--- config.mk ---
export PLATFORM = ihp-sg13g2
export DESIGN_NAME = lru_victim_array_flat
export DESIGN_NICKNAME = d
export VERILOG_FILES = /design/src/rtl/lru_pkg.sv /design/src/rtl/lru_victim_array_if.sv /design/src/rtl/lru_victim_sel.sv /design/src/rtl/lru_victim_array.sv /design/src/flat_wrapper.sv
export SDC_FILE = /design/constraint.sdc
export NUM_CORES = 1
export LEC_CHECK = 0
export ABC_AREA = 1
export BUFFER_PORTS_ARGS = -buffer_cell sg13g2_buf_2
export CAP_MARGIN = 20
export CORE_AREA = 20 20 182 105
export DETAILED_ROUTE_END_ITERATION = 10
export DIE_AREA = 0 0 202 125
export GPL_TIMING_DRIVEN = 0
export PLACE_DENSITY = 0.74
export SYNTH_ARGS = -nofsm -noshare
export SYNTH_HDL_FRONTEND = slang
export SYNTH_SLANG_ARGS = --single-unit
export TNS_END_PERCENT = 30
--- constraint.sdc ---
create_clock -name clk -period 1.95 [get_ports clk]
set_input_delay 0.0975 -clock clk [delete_from_list [all_inputs] [get_ports clk]]
set_output_delay 0.0975 -clock clk [all_outputs]
set_load 0.01 [all_outputs]
--- src/rtl/lru_pkg.sv ---
// Shared types, way constants and PLRU access-update rules for the 4-way pseudo-LRU store.
package lru_pkg;

  typedef logic [1:0] way_t;
  typedef logic [2:0] plru_t;

  localparam way_t WAY_A = 2'd0;
  localparam way_t WAY_B = 2'd1;
  localparam way_t WAY_C = 2'd2;
  localparam way_t WAY_D = 2'd3;

  typedef enum logic {
    IDLE  = 1'b0,
    SWEEP = 1'b1
  } lru_sweep_e;

  // bit2 = victim half, bit1 = victim within c/d, bit0 = victim within a/b
  function automatic plru_t plru_upd_mask(way_t way);
    plru_t mask;
    case (way)
      WAY_A, WAY_B: mask = 3'b101;
      default:      mask = 3'b110;
    endcase
    return mask;
  endfunction

  function automatic plru_t plru_upd_val(way_t way);
    plru_t val;
    case (way)
      WAY_A:   val = 3'b101;
      WAY_B:   val = 3'b100;
      WAY_C:   val = 3'b010;
      default: val = 3'b000;
    endcase
    return val;
  endfunction

  function automatic plru_t plru_touch(plru_t plru, way_t way);
    return (plru & ~plru_upd_mask(way)) | plru_upd_val(way);
  endfunction

endpackage

--- src/rtl/lru_victim_array_if.sv ---
// Controller-side bus of the PLRU victim array: lookups, access commits, invalidates, flush.
interface lru_victim_array_if
  import lru_pkg::*;
#(
  parameter int S_INDEX = 3
);

  logic               rd_req;
  logic [S_INDEX-1:0] rd_index;
  logic               rd_ready;
  logic               rd_valid;
  way_t               victim_way;
  logic [3:0]         victim_oh;
  logic               upd_en;
  logic [S_INDEX-1:0] upd_index;
  way_t               upd_way;
  logic               inv_en;
  logic [S_INDEX-1:0] inv_index;
  way_t               inv_way;
  logic               flush;
  logic               busy;

  modport master (
    output rd_req, rd_index, upd_en, upd_index, upd_way,
           inv_en, inv_index, inv_way, flush,
    input  rd_ready, rd_valid, victim_way, victim_oh, busy
  );

  modport slave (
    input  rd_req, rd_index, upd_en, upd_index, upd_way,
           inv_en, inv_index, inv_way, flush,
    output rd_ready, rd_valid, victim_way, victim_oh, busy
  );

endinterface

--- src/rtl/lru_victim_sel.sv ---
// Victim decode for one set: lowest invalid way first, otherwise follow the PLRU tree.
module lru_victim_sel
  import lru_pkg::*;
(
  input  plru_t      plru,
  input  logic [3:0] valid,
  output way_t       way,
  output logic [3:0] way_oh
);

  always_comb begin
    way = WAY_A;
    if (!valid[0])      way = WAY_A;
    else if (!valid[1]) way = WAY_B;
    else if (!valid[2]) way = WAY_C;
    else if (!valid[3]) way = WAY_D;
    else if (!plru[2])  way = plru[0] ? WAY_B : WAY_A;
    else                way = plru[1] ? WAY_D : WAY_C;
    way_oh = 4'b0001 << way;
  end

endmodule

--- src/rtl/lru_victim_array.sv ---
// Per-set PLRU + valid storage with registered victim lookup and a one-set-per-cycle flush sweep.
// Define LRU_BYPASS_EN to forward same-cycle updates into the lookup path.
module lru_victim_array
  import lru_pkg::*;
#(
  parameter int S_INDEX  = 3,
  parameter int LRU_BITS = 3
)(
  input  logic              clk,
  input  logic              rst,
  lru_victim_array_if.slave bus
);

  localparam int NSETS = 1 << S_INDEX;

  if (LRU_BITS != 3) begin : g_bad_lru_bits
    $error("lru_victim_array: LRU_BITS must be 3 for a 4-way PLRU");
  end

  lru_sweep_e         state_q, state_d;
  logic [S_INDEX-1:0] cnt_q, cnt_d;

  plru_t      plru_q  [NSETS];
  plru_t      plru_d  [NSETS];
  logic [3:0] valid_q [NSETS];
  logic [3:0] valid_d [NSETS];

  plru_t      sel_plru;
  logic [3:0] sel_valid;
  way_t       sel_way;
  logic [3:0] sel_oh;
  logic       rd_accept;

  logic       rd_valid_q;
  way_t       victim_way_q;
  logic [3:0] victim_oh_q;

  always_comb begin
    state_d = state_q;
    cnt_d   = cnt_q;
    case (state_q)
      IDLE: begin
        if (bus.flush) begin
          state_d = SWEEP;
          cnt_d   = '0;
        end
      end
      SWEEP: begin
        cnt_d = cnt_q + S_INDEX'(1);
        if (cnt_q == S_INDEX'(NSETS - 1)) state_d = IDLE;
      end
      default: state_d = IDLE;
    endcase
  end

  // Invalidate is applied before the access commit so a same-way collision ends valid.
  always_comb begin
    for (int s = 0; s < NSETS; s++) begin
      plru_d[s]  = plru_q[s];
      valid_d[s] = valid_q[s];
      if (state_q == SWEEP) begin
        if (cnt_q == S_INDEX'(s)) begin
          plru_d[s]  = '0;
          valid_d[s] = '0;
        end
      end else begin
        if (bus.inv_en && bus.inv_index == S_INDEX'(s))
          valid_d[s][bus.inv_way] = 1'b0;
        if (bus.upd_en && bus.upd_index == S_INDEX'(s)) begin
          valid_d[s][bus.upd_way] = 1'b1;
          plru_d[s]               = plru_touch(plru_q[s], bus.upd_way);
        end
      end
    end
  end

  always_ff @(posedge clk or posedge rst) begin
    if (rst) begin
      state_q <= IDLE;
      cnt_q   <= '0;
      for (int s = 0; s < NSETS; s++) begin
        plru_q[s]  <= '0;
        valid_q[s] <= '0;
      end
    end else begin
      state_q <= state_d;
      cnt_q   <= cnt_d;
      for (int s = 0; s < NSETS; s++) begin
        plru_q[s]  <= plru_d[s];
        valid_q[s] <= valid_d[s];
      end
    end
  end

`ifdef LRU_BYPASS_EN
  assign sel_plru  = plru_d[bus.rd_index];
  assign sel_valid = valid_d[bus.rd_index];
`else
  assign sel_plru  = plru_q[bus.rd_index];
  assign sel_valid = valid_q[bus.rd_index];
`endif

  lru_victim_sel u_sel (
    .plru   (sel_plru),
    .valid  (sel_valid),
    .way    (sel_way),
    .way_oh (sel_oh)
  );

  assign rd_accept = bus.rd_req && (state_q == IDLE);

  always_ff @(posedge clk or posedge rst) begin
    if (rst) begin
      rd_valid_q   <= 1'b0;
      victim_way_q <= WAY_A;
      victim_oh_q  <= 4'b0001;
    end else begin
      rd_valid_q <= rd_accept;
      if (rd_accept) begin
        victim_way_q <= sel_way;
        victim_oh_q  <= sel_oh;
      end
    end
  end

  assign bus.rd_valid   = rd_valid_q;
  assign bus.victim_way = victim_way_q;
  assign bus.victim_oh  = victim_oh_q;
  assign bus.rd_ready   = (state_q == IDLE);
  assign bus.busy       = (state_q == SWEEP);

endmodule

--- src/flat_wrapper.sv ---
// flat-port wrapper written by rule: the top's interface ports become plain ports
module lru_victim_array_flat import lru_pkg::*;
#(
  parameter int S_INDEX  = 3,
  parameter int LRU_BITS = 3
)
  (clk, rst, bus_rd_req, bus_rd_index, bus_upd_en, bus_upd_index, bus_upd_way, bus_inv_en, bus_inv_index, bus_inv_way, bus_flush, bus_rd_ready, bus_rd_valid, bus_victim_way, bus_victim_oh, bus_busy);
  lru_victim_array_if #(.S_INDEX(S_INDEX)) bus_i ();
  input  logic clk;
  input  logic rst;
  input wire logic [$bits(bus_i.rd_req)-1:0] bus_rd_req;
  input wire logic [$bits(bus_i.rd_index)-1:0] bus_rd_index;
  input wire logic [$bits(bus_i.upd_en)-1:0] bus_upd_en;
  input wire logic [$bits(bus_i.upd_index)-1:0] bus_upd_index;
  input wire logic [$bits(bus_i.upd_way)-1:0] bus_upd_way;
  input wire logic [$bits(bus_i.inv_en)-1:0] bus_inv_en;
  input wire logic [$bits(bus_i.inv_index)-1:0] bus_inv_index;
  input wire logic [$bits(bus_i.inv_way)-1:0] bus_inv_way;
  input wire logic [$bits(bus_i.flush)-1:0] bus_flush;
  output wire logic [$bits(bus_i.rd_ready)-1:0] bus_rd_ready;
  output wire logic [$bits(bus_i.rd_valid)-1:0] bus_rd_valid;
  output wire logic [$bits(bus_i.victim_way)-1:0] bus_victim_way;
  output wire logic [$bits(bus_i.victim_oh)-1:0] bus_victim_oh;
  output wire logic [$bits(bus_i.busy)-1:0] bus_busy;
  assign bus_i.rd_req = bus_rd_req;
  assign bus_i.rd_index = bus_rd_index;
  assign bus_i.upd_en = bus_upd_en;
  assign bus_i.upd_index = bus_upd_index;
  assign bus_i.upd_way = bus_upd_way;
  assign bus_i.inv_en = bus_inv_en;
  assign bus_i.inv_index = bus_inv_index;
  assign bus_i.inv_way = bus_inv_way;
  assign bus_i.flush = bus_flush;
  assign bus_rd_ready = bus_i.rd_ready;
  assign bus_rd_valid = bus_i.rd_valid;
  assign bus_victim_way = bus_i.victim_way;
  assign bus_victim_oh = bus_i.victim_oh;
  assign bus_busy = bus_i.busy;
  lru_victim_array #(.S_INDEX(S_INDEX), .LRU_BITS(LRU_BITS)) u_core (.clk(clk), .rst(rst), .bus(bus_i));
endmodule
==> results.md <==
- CTS tree: built
- Worst Tran Pin Value: around 450 ps
- Initial Utilization: 0.554
- Crit path max fanout: 8
- Synth cell types: 28
- FMAX: ~680 MHz
- Main combinational cell family by area after synthesis: simple AND/OR/NAND/NOR gates
- Worst skew pair latency: between 200 and 300 ps
- CTS buffer count: 17
- Drt via density: a little over 6
- Kind of critical path: flop to flop
- Post-Syn Area: between 7000 and 8000 um^2
- DR WL/cell: ~26 um
- Final Max Slew Viols: 0
- DR iter-0 viols: around 250
- PwrDens: 672 nW/um^2
- # hold bufs at CTS: 0
- Worst path max stage delay: 250 ps
- Sequential-to-total area share from yosys stat: 0.462
- Status: finished with violations
- Reg clk slew, reported paths: 30 ps
- Simple-gate area share of the yosys netlist: 0.236
- Most frequent cells in the layout: 92 x nand2_1, 90 x inv_1, 83 x o21ai_1
- Maximum clock path buffer count: 2
- Total number of vias: 3584
- Final nets: 600
- PortBufs: 23
- Rows: 21
- Vias in the first global route: 3664
- GR Overflow Total: 0
- Worst EP arrival: 1630 ps
- Worst reg2reg path depth: 7
- # H-tree levels: 4
- Hold-critical path depth: 3
- Min cycle time layout: 1460 ps
- Largest net degree at the start of global routing: 17
- Fraction of the mapped netlist area in compound gates: 0.181
- Total power: 5600 uW
- Most frequent CP cell: buf_1
- Worst setup SP type: flop
- Diodes inserted: 0
- Post-Syn Instances: 513
- Worst clock skew: 3.19 ps
- R2R setup slack: 490 ps
- RSZ-0062 raised after global routing: no
- Total Wirelength: between 15000 and 20000 um
- Top cell type's share of synthesized area: 0.462
- Synth Register Bits: 67
- Post-CTS Setup Bufs: 0
- Max VDD drop: 0.0196 V
- Gr usage total: 0.0825
- Tapcell Cnt: 0
- Post-DRT Antenna Nets: 0
- Worst-path cell chain: buf_4, buf_1, buf_1, buf_1, nor2_2, nor2_1, o21ai_1
- Leak: approximately 0.33 uW
- Fraction of layout cells with a size suffix above 1: 0.128
- Worst Setup End Kind: flop
- Min-delay src: bus_upd_way[0]
- Largest delay share family, worst path: buffers and inverters
- Xor/xnor share of the synthesized area: 0
- Root Buffer: buf_8
- P&R area growth vs syn: 17.1%
- Post-CTS Resized: 0
- HPWL after DPL: 11800 um
- CORE AREA: roughly 13000 um^2
- Initial antenna violation count: 0
- Top_reg_cell synth: dfrbpq_1
- Worst r2r dst: u_core.plru_q[13]
- Final worst slack: 487 ps
- Final Wtd Congestion: 0.513
- Syn Nets: 532
- Utilization after layout: 0.648
- R2r startpoint: u_core.bus.busy
- Data required, critical path: 2120 ps
- WP buf/inv: 4
- Final hold violations: 0
- Min-delay worst type: input port to flop
- Most common cell after layout, fill and taps aside: nand2_1
- Crit path from: u_core.bus.busy
- Top post-synthesis cells by area: dfrbpq_1 46%, o21ai_1 11%, nand2_1 9.4%
- Failing checks: fanout limit
- Area leader, netlist: dfrbpq_1
- Die W: around 200 um
- Final setup viols: 0
- Clock sinks: 67
- Die area: 25300 um^2
- Die H: 125 um
- DRC viols: 0
- TritonRoute pass-1 iters: 4
- Syn Area/Cell: 13.9 um^2
- Number of synthesis warnings: 1
- Final period utilization: 0.750
- Multiplexer area fraction after synthesis: 0
- IO Pins: 28
- First-pass GRT wire length: approximately 24000 um
- DP Worst Slack: between 200 and 250 ps
- Hold EP: u_core.valid_q[3]
- Max-fanout violation count: 1
- Max_cap viols: 0
- CP max stage cell: buf_1
- Slew HR: 0.822
## cell families (layout without fill, tap and decap cells)
| kind of cell | Yosys count | in the layout |
|---|---|---|
| and+or+nand+nor | 204 | 204 |
| buffers and inverters | 105 | 184 |
| AOI/OAI and AO/OA | 137 | 137 |
| DFF | 67 | 67 |
## final cells by class
class	instances	area, um^2
Timing Repair Buffer	49	397
Fill cell	666	4510
Multi-Input combinational cell	341	2960
Clock inverter	13	70.8
Sequential cell	67	3280
Buffer	21	381
Inverter	84	484
Clock buffer	17	749
## per-layer routing
metal,routed length (um),GRT usage,vias up
Metal1,-,-,1873
Metal2,6990,0.182,1616
Metal3,7660,0.151,95
Metal4,514,0.000713,0
Metal5,0,0,-
## worst max-delay path by stage
stage                                          end  slack [ps]  cells after the start
after detailed placement  u_core.bus.victim_way[0]         250                     13
after floorplan                    u_core.bus.busy         470                      1
after global routing             u_core.plru_q[14]         380                      7
after global placement          u_core.valid_q[13]         -60                      2
final                            u_core.plru_q[13]         490                      7
after CTS                        u_core.plru_q[14]         490                      7
## power by group
group          internal [uW]  total (uW)  switching [uW]
combinational            432        1350             914
sequential              2400        2500             101
clock                   1250        1750             506
## cell usage after synthesis (7+ instances only)
| master | n |
|---|---|
| dfrbpq_1 | 67 |
| nand2b_1 | 10 |
| a21oi_1 | 41 |
| o21ai_1 | 83 |
| nand3_1 | 45 |
| a22oi_1 | 7 |
| nand2_1 | 92 |
| nor2_1 | 25 |
| inv_1 | 77 |
| nor3_1 | 11 |
## worst reg2reg max path, stage delays in order, from the launching register on
cell and delay [ps]:
dfrbpq_1 220, buf_4 130, buf_1 170, buf_1 150, buf_1 250, nor2_2 180, nor2_1 160, o21ai_1 80
## through the flow
step           cell area, um^2  instances  hold WS [ps]  setup TNS, ps
2_1_floorplan             7110        513           203              0
3_3_place_gp              7320        536           273          -2570
3_5_place_dp              7510        562           276              0
4_1_cts                   8330        592          4.52              0
5_1_grt                   8330        592          7.99              0
6_report                  8330        592          20.7              0
## flip-flops by register name (all words and copies together), names as in the netlist
signal                 count
u_core.bus.busy            1
u_core.bus.rd_valid        1
u_core.bus.victim_oh       4
u_core.bus.victim_way      2
u_core.cnt_q               3
u_core.plru_q             24
u_core.valid_q            32
(Power assumes the default switching activity.)
